**src/rtl/serial_subtractor.sv**
```systemverilog
// Bit-serial unsigned subtractor (LSB first); optional signed-overflow flag under SERIAL_SUB_OVF_EN.
// Latency WIDTH+1 cycles from start accept to done_o; start_i is ignored while busy_o is high.
module serial_subtractor #(
  parameter int WIDTH = 8
) (
  input  logic             clk_i,
  input  logic             rst_i,
  input  logic             start_i,
  input  logic [WIDTH-1:0] A_i,
  input  logic [WIDTH-1:0] B_i,
  output logic             busy_o,
  output logic             done_o,
  output logic [WIDTH-1:0] D_o,
  output logic             Bo_o
`ifdef SERIAL_SUB_OVF_EN
  ,
  output logic             ovf_o
`endif
);

  localparam int CW = (WIDTH > 1) ? $clog2(WIDTH) : 1;
  localparam logic [CW-1:0] LAST = CW'(WIDTH - 1);

  localparam logic [1:0] IDLE = 2'd0;
  localparam logic [1:0] RUN  = 2'd1;
  localparam logic [1:0] DONE = 2'd2;

  logic [1:0]       state;
  logic [WIDTH-1:0] a_sr;
  logic [WIDTH-1:0] b_sr;
  logic [WIDTH-1:0] res_sr;
  logic             bw;
  logic [CW-1:0]    cnt;

  logic             d;
  logic             bw_nxt;
  logic [WIDTH-1:0] res_nxt;

`ifdef SERIAL_SUB_OVF_EN
  logic a_msb;
  logic b_msb;
`endif

  // Full-width shift keeps the WIDTH=1 case free of empty part-selects.
  always_comb begin
    d       = a_sr[0] ^ b_sr[0] ^ bw;
    bw_nxt  = (~a_sr[0] & b_sr[0]) | (~(a_sr[0] ^ b_sr[0]) & bw);
    res_nxt = (res_sr >> 1) | (WIDTH'(d) << (WIDTH - 1));
  end

  assign busy_o = (state != IDLE);
  assign done_o = (state == DONE);

  always_ff @(posedge clk_i or posedge rst_i) begin
    if (rst_i) begin
      state  <= IDLE;
      a_sr   <= '0;
      b_sr   <= '0;
      res_sr <= '0;
      bw     <= 1'b0;
      cnt    <= '0;
      D_o    <= '0;
      Bo_o   <= 1'b0;
`ifdef SERIAL_SUB_OVF_EN
      a_msb  <= 1'b0;
      b_msb  <= 1'b0;
      ovf_o  <= 1'b0;
`endif
    end else begin
      case (state)
        IDLE: begin
          if (start_i) begin
            a_sr   <= A_i;
            b_sr   <= B_i;
            res_sr <= '0;
            bw     <= 1'b0;
            cnt    <= '0;
            state  <= RUN;
`ifdef SERIAL_SUB_OVF_EN
            a_msb  <= A_i[WIDTH-1];
            b_msb  <= B_i[WIDTH-1];
`endif
          end
        end
        RUN: begin
          a_sr   <= a_sr >> 1;
          b_sr   <= b_sr >> 1;
          res_sr <= res_nxt;
          bw     <= bw_nxt;
          cnt    <= cnt + 1'b1;
          // Last bit lands straight in the outputs so they never show a partial result.
          if (cnt == LAST) begin
            state <= DONE;
            D_o   <= res_nxt;
            Bo_o  <= bw_nxt;
`ifdef SERIAL_SUB_OVF_EN
            ovf_o <= (a_msb != b_msb) && (d != a_msb);
`endif
          end
        end
        DONE:    state <= IDLE;
        default: state <= IDLE;
      endcase
    end
  end

endmodule

```
**config.mk**
```make
export PLATFORM = asap7
export DESIGN_NAME = serial_subtractor
export DESIGN_NICKNAME = d
export VERILOG_FILES = /design/src/rtl/serial_subtractor.sv
export SDC_FILE = /design/constraint.sdc
export NUM_CORES = 1
export LEC_CHECK = 0
export BUFFER_PORTS_ARGS = -buffer_cell BUFx2_ASAP7_75t_R
export CAP_MARGIN = 40
export CORE_ASPECT_RATIO = 2
export CORE_MARGIN = 1
export CORE_UTILIZATION = 30
export CORNER = BC
export DETAILED_ROUTE_END_ITERATION = 16
export HOLD_SLACK_MARGIN = 6.0
export PLACE_DENSITY = 0.47
export SLEW_MARGIN = 20
export SYNTH_ARGS = -nofsm -noshare
export SYNTH_HDL_FRONTEND = slang
export SYNTH_SLANG_ARGS = --single-unit
```
**constraint.sdc**
```tcl
# times in ps, capacitances in fF
create_clock -name clk_i -period 210 [get_ports clk_i]
set_clock_uncertainty 10 [all_clocks]
set_input_delay 42 -clock clk_i [delete_from_list [all_inputs] [get_ports clk_i]]
set_output_delay 42 -clock clk_i [all_outputs]
set_load 5 [all_outputs]
```
**asap7_excerpts/config.mk**
```make
# From asap7/config.mk (excerpt)
# The design's config.mk overrides what is set with ?=.
export DONT_USE_CELLS          = *x1p*_ASAP7* *xp*_ASAP7*
export DONT_USE_CELLS          += SDF* ICG*
export MIN_ROUTING_LAYER       ?= M2
export MIN_CLK_ROUTING_LAYER   ?= M4
export MAX_ROUTING_LAYER       ?= M7
```
**asap7_excerpts/tech.lef**
```lef
# From asap7/lef/asap7_tech_1x_201209.lef (excerpt)
LAYER M1
  TYPE ROUTING ;
  DIRECTION VERTICAL ;
  PITCH 0.036 ;
  WIDTH 0.018 ;
END M1
LAYER M2
  TYPE ROUTING ;
  DIRECTION HORIZONTAL ;
  WIDTH 0.018 ;
  PITCH 0.045 0.036 ;
END M2
LAYER M3
  TYPE ROUTING ;
  DIRECTION VERTICAL ;
  PITCH 0.036 ;
  WIDTH 0.018 ;
END M3
LAYER M4
  TYPE ROUTING ;
  DIRECTION HORIZONTAL ;
  PITCH 0.048 ;
  WIDTH 0.024 ;
END M4
LAYER M5
  TYPE ROUTING ;
  DIRECTION VERTICAL ;
  PITCH 0.048 ;
  WIDTH 0.024 ;
END M5
LAYER M6
  TYPE ROUTING ;
  DIRECTION HORIZONTAL ;
  PITCH 0.064 ;
  WIDTH 0.032 ;
END M6
LAYER M7
  TYPE ROUTING ;
  DIRECTION VERTICAL ;
  PITCH 0.064 ;
  WIDTH 0.032 ;
  TYPE ROUTING ;
  DIRECTION VERTICAL ;
END M7
# From asap7/lef/asap7sc7p5t_28_R_1x_220121a.lef (excerpt)
SITE asap7sc7p5t
  CLASS CORE ;
  SIZE 0.054 BY 0.270 ;
END asap7sc7p5t
```
**asap7_excerpts/setRC.tcl**
```tcl
# From asap7/setRC.tcl (excerpt)
# Resistance in kohm and capacitance in fF, per um of wire. Final timing uses extracted values instead.
set_layer_rc -layer M2 -resistance 4.62311E-02 -capacitance 1.84542E-01
set_layer_rc -layer M3 -resistance 3.63251E-02 -capacitance 1.53955E-01
set_layer_rc -layer M4 -resistance 2.03083E-02 -capacitance 1.89434E-01
set_layer_rc -layer M5 -resistance 1.93005E-02 -capacitance 1.71593E-01
set_layer_rc -layer M6 -resistance 1.18619E-02 -capacitance 1.76146E-01
set_layer_rc -layer M7 -resistance 1.25311E-02 -capacitance 1.47030E-01
set_wire_rc -signal -resistance 3.23151E-02 -capacitance 1.73323E-01
set_wire_rc -clock -resistance 5.13971E-02 -capacitance 1.44549E-01
```
**asap7_excerpts/cells.lib**
```liberty
/* Parts of the Liberty data used for synthesis and timing (excerpt, values as in the source). It
   holds, for a selection of cell families, the type with the most instances after synthesis (run
   1). Some cells of the worst setup path after layout (run 1) are included. Some of that path's
   arcs have their delay table, with only the index points near the path's slews and loads. The
   other tables are samples, cut to their first index points. Units and nominal conditions, the same
   in each file, are given once. Other cells, attributes and tables are omitted. */
/* asap7/lib/NLDM/asap7sc7p5t_AO_RVT_FF_nldm_211120.lib.gz */
library (asap7sc7p5t_AO_RVT_FF_nldm_211120) {
  delay_model : table_lookup;
  capacitive_load_unit (1,ff);
  leakage_power_unit : "1pW";
  time_unit : "1ps";
  voltage_unit : "1V";
  nom_temperature : 0;
  nom_voltage : 0.77;
  operating_conditions (PVT_0P77V_0C) {
    process : 1;
    temperature : 0;
    voltage : 0.77;
  }
  cell (AOI21x1_ASAP7_75t_R) {
    area : 0.11664;
    leakage_power () {
      value : 80.7926;
    }
    pin (Y) {
      direction : output;
      function : "(!A1 * !B) + (!A2 * !B)";
    }
    pin (A1) {
      direction : input;
      capacitance : 1.23979;
      rise_capacitance : 1.22328;
      fall_capacitance : 1.23979;
    }
    pin (A2) {
      direction : input;
      capacitance : 1.08977;
      rise_capacitance : 1.08884;
      fall_capacitance : 1.08977;
    }
    pin (B) {
      direction : input;
      capacitance : 1.24162;
      rise_capacitance : 1.24162;
      fall_capacitance : 1.23913;
    }
  }
}
/* asap7/lib/NLDM/asap7sc7p5t_INVBUF_RVT_FF_nldm_220122.lib.gz */
library (asap7sc7p5t_INVBUF_RVT_FF_nldm_211120) {
  lu_table_template (delay_template_7x7_x1) {
    variable_1 : input_net_transition;
    variable_2 : total_output_net_capacitance;
  }
  cell (BUFx2_ASAP7_75t_R) {
    area : 0.0729;
    pin (Y) {
      direction : output;
      function : "A";
      timing () {
        related_pin : "A";
        timing_sense : positive_unate;
        timing_type : combinational;
        cell_rise (delay_template_7x7_x1) {
          index_1 ("5, 10");
          index_2 ("2.88, 5.76");
          values ( \
            "15.1458, 19.2469", \
            "16.6819, 20.7855" \
          );
        }
      }
    }
    pin (A) {
      direction : input;
      capacitance : 0.577042;
      rise_capacitance : 0.577042;
      fall_capacitance : 0.576706;
    }
  }
  cell (INVx1_ASAP7_75t_R) {
    area : 0.04374;
    leakage_power () {
      value : 32.6162;
    }
    pin (Y) {
      direction : output;
      function : "!A";
      timing () {
        related_pin : "A";
        timing_sense : negative_unate;
        timing_type : combinational;
        cell_rise (delay_template_7x7_x1) {
          index_1 ("5, 10");
          index_2 ("0.72, 1.44, 2.88");
          values ( \
            "5.14806, 7.10554, 10.9386", \
            "6.61307, 8.77241, 12.5882" \
          );
        }
      }
    }
    pin (A) {
      direction : input;
      capacitance : 0.683716;
      rise_capacitance : 0.683678;
      fall_capacitance : 0.683716;
    }
  }
}
/* asap7/lib/NLDM/asap7sc7p5t_OA_RVT_FF_nldm_211120.lib.gz */
library (asap7sc7p5t_OA_RVT_FF_nldm_211120) {
  cell (OA211x2_ASAP7_75t_R) {
    area : 0.11664;
    leakage_power () {
      value : 109.87;
    }
    pin (Y) {
      direction : output;
      function : "(A1 * B * C) + (A2 * B * C)";
    }
    pin (A1) {
      direction : input;
      capacitance : 0.541166;
      rise_capacitance : 0.536639;
      fall_capacitance : 0.541166;
    }
    pin (A2) {
      direction : input;
      capacitance : 0.570419;
      rise_capacitance : 0.570067;
      fall_capacitance : 0.570419;
    }
    pin (B) {
      direction : input;
      capacitance : 0.437017;
      rise_capacitance : 0.437017;
      fall_capacitance : 0.430291;
    }
    pin (C) {
      direction : input;
      capacitance : 0.447261;
      rise_capacitance : 0.447261;
      fall_capacitance : 0.439142;
    }
  }
}
/* asap7/lib/NLDM/asap7sc7p5t_SIMPLE_RVT_FF_nldm_211120.lib.gz */
library (asap7sc7p5t_SIMPLE_RVT_FF_nldm_250407) {
  lu_table_template (delay_template_7x7) {
    variable_1 : input_net_transition;
    variable_2 : total_output_net_capacitance;
  }
  cell (AND2x2_ASAP7_75t_R) {
    area : 0.08748;
    pin (Y) {
      direction : output;
      function : "(A * B)";
      timing () {
        related_pin : "A";
        timing_sense : positive_unate;
        timing_type : combinational;
        cell_fall (delay_template_7x7) {
          index_1 ("20, 40, 80");
          index_2 ("1.44, 2.88");
          values ( \
            "19.8157, 22.0731", \
            "25.0816, 27.4386", \
            "32.54, 35.0937" \
          );
        }
      }
    }
    pin (A) {
      direction : input;
      capacitance : 0.565527;
      rise_capacitance : 0.565527;
      fall_capacitance : 0.554236;
    }
    pin (B) {
      direction : input;
      capacitance : 0.577011;
      rise_capacitance : 0.576139;
      fall_capacitance : 0.577011;
    }
  }
  cell (OR3x1_ASAP7_75t_R) {
    area : 0.08748;
    cell_leakage_power : 72.8067;
    leakage_power () {
      value : 72.8067;
    }
    pin (Y) {
      direction : output;
      function : "(A) + (B) + (C)";
    }
    pin (A) {
      direction : input;
      capacitance : 0.653695;
      rise_capacitance : 0.653695;
      fall_capacitance : 0.652467;
    }
    pin (B) {
      direction : input;
      capacitance : 0.613187;
      rise_capacitance : 0.60146;
      fall_capacitance : 0.613187;
    }
    pin (C) {
      direction : input;
      capacitance : 0.646268;
      rise_capacitance : 0.633163;
      fall_capacitance : 0.646268;
    }
  }
}
/* asap7/lib/NLDM/asap7sc7p5t_SEQ_RVT_FF_nldm_220123.lib */
library (asap7sc7p5t_SEQ_RVT_FF_nldm_220123) {
  lu_table_template (delay_template_7x7) {
    variable_1 : input_net_transition;
    variable_2 : total_output_net_capacitance;
  }
  power_lut_template (passive_power_template_7x1) {
    variable_1 : input_transition_time;
  }
  cell (DFFASRHQNx1_ASAP7_75t_R) {
    area : 0.37908;
    leakage_power () {
      value : 190.671;
    }
    pin (QN) {
      direction : output;
      function : "IQN";
      timing () {
        related_pin : "CLK";
        timing_sense : non_unate;
        timing_type : rising_edge;
        cell_fall (delay_template_7x7) {
          index_1 ("10, 20");
          index_2 ("2.88, 5.76, 11.52");
          values ( \
            "48.2945, 57.9249, 73.4601", \
            "51.0991, 60.73, 76.2625" \
          );
        }
      }
    }
    pin (CLK) {
      direction : input;
      capacitance : 0.503152;
      rise_capacitance : 0.503152;
      fall_capacitance : 0.502958;
      internal_power () {
        when : "(!D * !RESETN * !SETN * !QN)";
        rise_power (passive_power_template_7x1) {
          index_1 ("5, 10");
          values ( \
            "0.3345, 0.32966" \
          );
        }
      }
    }
    pin (D) {
      direction : input;
      capacitance : 0.623429;
      rise_capacitance : 0.623429;
      fall_capacitance : 0.620511;
    }
    pin (RESETN) {
      direction : input;
      capacitance : 0.802909;
      rise_capacitance : 0.802909;
      fall_capacitance : 0.800303;
    }
    pin (SETN) {
      direction : input;
      capacitance : 1.16446;
      rise_capacitance : 1.16211;
      fall_capacitance : 1.16446;
    }
    ff (IQN,IQNN) {
      clear : "!SETN";
      clocked_on : "CLK";
      next_state : "!D";
      preset : "!RESETN";
    }
  }
}
```
# The excerpt's cells in the synthesized netlist (run 1)
synth_cells_by_type:
  columns: ["lib_cell", "n", "area_um2"]
  rows:
  - ["DFFASRHQNx1", 38, 14.405]
  - ["INVx1", 30, 1.312]
  - ["OR3x1", 16, 1.400]
  - ["AOI21x1", 14, 1.633]
  - ["OA211x2", 14, 1.633]
  - ["BUFx2", 5, 0.364]
  - ["AND2x2", 4, 0.350]
  - ["types not in the excerpt (16)", 49, 5.424]
  - ["all cells", 170, 26.521]

# Worst setup path after layout (run 1), arc by arc
# Extracted parasitics: loads include the wires, and delays are computed at the effective capacitance, not at the whole load.
layout_path_start:
  path_kind: "reg2out"
  launch_clk_at_ps: 41.2
layout_arcs:
  columns: ["lib_cell", "arc", "edge_in_out", "wire_delay_in_ps", "in_slew_ps", "fanout", "load_cap_fF", "arc_delay_ps", "t_out_ps"]
  rows:
  - ["DFFASRHQNx1", "CLK -> QN", "rise -> fall", 0.0, 16.4, 4, 5.26, 57.9, 99.1]
  - ["AND2x2", "A -> Y", "fall -> fall", 0.2, 39.8, 3, 2.04, 25.9, 125.3]
  - ["INVx1", "A -> Y", "fall -> rise", 0.1, 9.8, 1, 0.66, 6.3, 131.8]
  - ["BUFx2", "A -> Y", "rise -> rise", 0.0, 7.0, 1, 5.16, 18.8, 150.7]
layout_path_end:
  arrival_ps: 151.0
  t_required_ps: 158.0
  setup_slack_ps: 7.0

==> metrics.cfg, run 1 <==
[run_status]
outcome=completed

[detailed_routing]
wl_m2_um=177
firstDrtPassIters=2
wl_per_cell_um=1.46
drt_iter0_drc=21
routed-wl-m4_um=27
drc=0
drt-vias-per-instance=5.11
wirelength_um=509
m3_length_um=276
route.vias.total=1777
postRouteAntennaNets=0

[logic_synthesis]
synth_common_cells=38 x DFFASRHQNx1, 30 x INVx1, 16 x OR3x1
synth_seq_cells=38
synth_top_flop_cell=DFFASRHQNx1
yosys_warnings=1
async_flop_share_pct=100
synth_seq_area_share_pct=54.3
synth_top_area_cell=DFFASRHQNx1
yosys.area.top_type_share_pct=54.3
ys_types=23
syn_avg_cell_area_um2=0.156
yosysMostFrequentCell=DFFASRHQNx1
synthCells=170
mappedNetlistArea_um2=26.5
ys_top_cells_by_area=DFFASRHQNx1 54%, AOI21x1 6.2%, OA211x2 6.2%

[timing]
whs_ps=8.54
max_freq_ghz=4.93
hold_viol=0
tightest_slew_ps=91.4
drv_slew=0
post-route-period-util_pct=96.7
tns_ps=0
setup_violations=0
min_period_ps=203
rsz0062_at_grt=no
slew_headroom_pct=71.4

[die]
start_util_pct=31.1
pin_count=30
die_area_um2=132
die_h_um=15.3
core_area_um2=85.4
die_width_um=8.65
fp-row-count=48

[clock_tree]
cts_buffer_depth=2
numCtsBuffers=5
worstSkewPairLatency_ps=41
cts_sinks=38
cts_root_buffer=BUFx4
cts.htree.levels=2
tritoncts=built
clkSlewWorstSetupHoldPaths_ps=16

[final_layout]
regArea_um2=14.4
multi_input_area_um2=9.64
fin_util_pct=40.3
nets=272
drive_gt1_share_pct=36.1
fillCellCount=451
diodes=0
syn_to_final_growth_pct=29.8
stdcell_area_um2=34.4

[placed_design]
gp_congestion=0.499
io_buffers=29
hpwl_um=355
dpl_cell_area_um2=32.6

[power_and_ir_drop]
peakVddDrop_uv=5340
total_power_mw=1.55
p_leak_nw=14.4
power_density_nw_per_um2=45100

[critical_path]
start_kind=register
path_cells=AND2x2, INVx1, BUFx2
critPathMaxStageDelay_ps=58
critPathTopFamily=flip-flops
crit_slowest_cell=DFFASRHQNx1
crit_arrival_ps=151
end_kind=primary output
worstPathMaxFanout=4
cp.required_ps=158
cp.buffers_inverters=2
critPathKind=reg -> out

[global_route]
grt_pass1_wl_um=836
grt_max_degree=39
grt_usage_pct=5.14
globalRouteOverflowTotal=0
grt_pass1_vias=1731

[worst_hold_path]
hp-class=in -> reg

[run]
cap_violations=0

[logic make-up after synthesis]
| logic type | count (synthesis) | synth area share, % |
|---|---|---|
| AOI/OAI and AO/OA | 56 | 24.5 |
| adders and majority gates | 1 | 0.770 |
| buffers and inverters | 42 | 9.40 |
| DFF | 38 | 54.3 |
| other | 1 | 0.165 |
| and+or+nand+nor | 32 | 10.9 |
[routing by layer]
metal  share of wire, %  vias up  GRT usage [%]
M1                    -      690              -
M2                   35     1011           9.25
M3                   54       56           11.3
M4                  5.3       20           1.69
M5                  5.5        0           2.73
M6                    0        0              0
M7                    0        -              0
[cell usage in the layout, fill, tap and decap left out]
cell and instances:
AO21x1 2, OAI21x1 3, OAI22x1 7, OR2x2 1, OR4x2 1, NOR2x2 1
BUFx3 16, OA21x2 13, BUFx2 33, NAND2x1 9, AO32x1 3, BUFx6f 1
AND2x4 1, FAx1 1, INVx4 1, OA211x2 14, TIEHIx1 38, AND2x2 3
AOI21x1 14, OR3x1 16, BUFx4 5, DFFASRHQNx1 38, INVx2 1, INVx1 30
[report_power, final]
group          switching (mW)  total (mW)  internal, mW
sequential              0.102       0.570         0.468
combinational           0.423       0.829         0.406
clock                  0.0861       0.155        0.0694
[registers in the layout, summed over array words and instances, names as in the netlist]
name / count
Bo_o: 1
res_sr: 7
D_o: 8
cnt: 3
bw: 1
a_sr: 8
state: 2
b_sr: 8
[stage by stage]
step	instances	setup WS, ps
after global routing	348	1.70
after floorplan	207	36.2
after CTS	341	-3.75
after detailed placement	329	27.6
after global placement	329	27.9
final	348	6.96
[area by class of cell]
cell class                      count  area share (%)
Tap cell                           96            8.13
Tie cell                           38            4.83
Clock buffer                        7            1.91
Timing Repair Buffer               48            11.1
Sequential cell                    38            41.8
Multi-Input combinational cell     89            28.0
Inverter                           32            4.24
[path summary, 6_finish.rpt]
path,depth (start not counted),end,slack (ps),from
worst max register to register,4,b_sr[0],18,state[1]
min in group asynchronous,3,Bo_o,16,rst_i
worst max-delay path,3,busy_o,7,state[1]
worst min register to register,1,b_sr[5],29,b_sr[5]
max in group asynchronous,3,cnt[2],150,rst_i
worst min-delay path,2,b_sr[7],9,start_i
[timing repair]
item | 4_1_cts | 5_1_grt
pin swaps | 0 | 0
setup buffers | 3 | 7
hold endpoints to repair | 2 | 0
hold buffers | 2 | 0
resized for setup | 1 | 2
endpoints found under the setup margin | 2 | 2
No activity file was read; power rests on OpenSTA's default activity.
==> inputs of run 2 (changes only) <==
--- a/config.mk
+++ b/config.mk
@@ -14,6 +14,7 @@
 export DETAILED_ROUTE_END_ITERATION = 16
 export HOLD_SLACK_MARGIN = 6.0
 export PLACE_DENSITY = 0.47
+export REMOVE_ABC_BUFFERS = 1
 export SLEW_MARGIN = 20
 export SYNTH_ARGS = -nofsm -noshare
 export SYNTH_HDL_FRONTEND = slang
==> run 2 against run 1 <==
Effect of this change: clock power increased by 5%; cell area decreased by 0.42%; via count fell by 2.5%; combinational power about the same; wire length increased by 0.98%; worst setup slack improved by 0.75 ps; die area unchanged.
==> metrics.cfg, run 2 (synthesis gave the netlist of run 1 again) <==
[run_status]
outcome=completed  ; unchanged

[power_and_ir_drop]
p_int_uw=948  ; was 943 uW
power_frac_comb_pct=53.1  ; was 53.3%
pwr-share-clk_pct=10.4  ; was 10.0%
seq_power_share_pct=36.5  ; was 36.7%
total_power_mw=1.56  ; was 1.55 mW
switching_share_pct=39.2  ; was 39.3%
peakVddDrop_uv=5630  ; was 5340 uV
p_switching_uw=611  ; about the same
power_density_nw_per_um2=45500  ; was 45100 nW/um^2
p_leak_nw=14.3  ; was 14.4 nW

[detailed_routing]
postRouteAntennaNets=0  ; unchanged
wirelength_um=514  ; was 509 um
wl_per_cell_um=1.49  ; was 1.46 um
drc=0  ; unchanged
drt_iter0_drc=25  ; was 21
firstDrtPassIters=2  ; unchanged
route.vias.total=1732  ; was 1777
drt-vias-per-instance=5.02  ; was 5.11

[global_route]
grt_pass1_vias=1738  ; was 1731
grt_pass1_wl_um=837  ; was 836 um
globalRouteOverflowTotal=0  ; unchanged
grt_max_degree=39  ; unchanged
grt_usage_pct=5.20  ; was 5.14%

[critical_path]
path_cells=BUFx6f, AND2x2, INVx1, BUFx2  ; was AND2x2, INVx1, BUFx2
r2r-start=state[0]  ; was state[1]
cp.buffers_inverters=3  ; was 2
crit_slowest_cell=DFFASRHQNx1  ; unchanged
critPathTopFamily=flip-flops  ; unchanged
cp.required_ps=158  ; about the same
end_kind=primary output  ; unchanged
critPathCapture=busy_o  ; unchanged
worstPathMaxFanout=7  ; was 4
critPathMaxStageDelay_ps=47  ; was 58 ps
r2r-end=D_o[0]  ; was b_sr[0]
path_depth=4  ; was 3
critPathKind=reg -> out  ; unchanged
start_kind=register  ; unchanged
reg2reg_depth=4  ; unchanged
crit_arrival_ps=150  ; was 151 ps
worst-r2r-setup-slack_ps=24  ; was 18 ps
crit_start=state[0]  ; was state[1]

[clock_tree]
tritoncts=built  ; unchanged
cts_buffer_depth=2  ; unchanged
cts_root_buffer=BUFx4  ; unchanged
clkSlewWorstSetupHoldPaths_ps=16  ; about the same
numCtsBuffers=5  ; unchanged
worstSkewPairLatency_ps=41  ; about the same
cts.htree.levels=2  ; unchanged
cts_sinks=38  ; unchanged

[timing]
tns_ps=0  ; unchanged
drv_slew=0  ; unchanged
setup_ws_ps=7.71  ; was 6.96 ps
setup_violations=0  ; unchanged
hold_viol=0  ; unchanged
slew_headroom_pct=66.0  ; was 71.4%
min_period_ps=202  ; was 203 ps
rsz0062_at_grt=no  ; unchanged
post-route-period-util_pct=96.3  ; was 96.7%
tightest_slew_ps=109  ; was 91.4 ps
max_freq_ghz=4.94  ; was 4.93 GHz

[final_layout]
drive_gt1_share_pct=35.3  ; was 36.1%
diodes=0  ; unchanged
syn_to_final_growth_pct=29.2  ; was 29.8%
final_cell_mix=38 x DFFASRHQNx1, 38 x TIEHIx1, 31 x BUFx2  ; was 38 x DFFASRHQNx1, 38 x TIEHIx1, 33 x BUFx2
reg.largest.list=D_o: 8 flops, a_sr: 8 flops, b_sr: 8 flops  ; unchanged
fin_util_pct=40.1  ; was 40.3%
nets=270  ; was 272
stdcell_area_um2=34.3  ; was 34.4 um^2

[die]
die_area_um2=132  ; unchanged
start_util_pct=31.1  ; unchanged
fp-row-count=48  ; unchanged
core_area_um2=85.4  ; unchanged
die_h_um=15.3  ; unchanged
pin_count=30  ; unchanged
die_width_um=8.65  ; unchanged

[run]
cap_violations=0  ; unchanged

[worst_hold_path]
hp-class=in -> reg  ; unchanged
worstHoldStart=start_i  ; unchanged
min_delay_path_depth=2  ; unchanged

[placed_design]
gp_congestion=0.494  ; was 0.499
io_buffers=29  ; unchanged
dpl_cell_area_um2=32.6  ; about the same
place_ws_ps=29.2  ; was 27.6 ps
hpwl_um=361  ; was 355 um

-- run 2: cell types whose count changed in the layout (fill, tap and decap cells not counted), sizes merged --
cell  before  now
BUF       55   52
-- run 2: final cells by class --
| class | instances | area, um^2 |
|---|---|---|
| Sequential cell | 38 | 14.4 |
| Clock buffer | 6 | 0.685 |
| Fill cell | 469 | 51.1 |
| Inverter | 32 | 1.46 |
| Tie cell | 38 | 1.66 |
| Multi-Input combinational cell | 89 | 9.58 |
| Timing Repair Buffer | 46 | 3.69 |
| Tap cell | 96 | 2.80 |
-- run 2: worst reg2reg max path, delay by kind of cell (launching register included) --
family                 cells  stage delay, ps
AO/OA/AOI/OAI              1              28
buffers and inverters      1              19
flip-flops                 1              47
AND/OR/NAND/NOR            2              69
-- run 2: metrics by stage --
step | hold WS [ps] | instances
2_1_floorplan | 27.2 | 197
3_3_place_gp | 28.4 | 328
3_5_place_dp | 28.9 | 328
4_1_cts | 7.78 | 338
5_1_grt | 7.37 | 345
6_report | 8.96 | 345
-- run 2: timing repair --
item	in CTS	in global routing
endpoints found under the setup margin	2	2
hold buffers	2	0
setup buffers	2	7
pin swaps	0	0
hold endpoints to repair	2	0
gates resized for setup	2	0
-- run 2: metal layers --
metal	wire length, um	vias to the layer above	track usage (%)
M7	0	-	0
M6	0	0	0
M5	23	0	2.41
M4	29	21	1.93
M3	286	55	12.0
M2	174	971	8.88
M1	-	685	-
-- run 2: worst min path at each step --
stage	endpoint	slack (ps)
6_report	b_sr[7]	9
5_1_grt	a_sr[7]	7
4_1_cts	a_sr[7]	8
3_5_place_dp	res_sr[6]	29
3_3_place_gp	b_sr[4]	28
2_1_floorplan	b_sr[1]	27
-- run 2: power groups by stage --
stage,Clock (mW),Sequential (mW),Combinational (mW)
2_1_floorplan,0,0.585,0.635
6_report,0.162,0.569,0.828
4_1_cts,0.169,0.571,0.810
3_3_place_gp,0,0.582,0.791
3_5_place_dp,0,0.582,0.792
5_1_grt,0.177,0.578,0.872
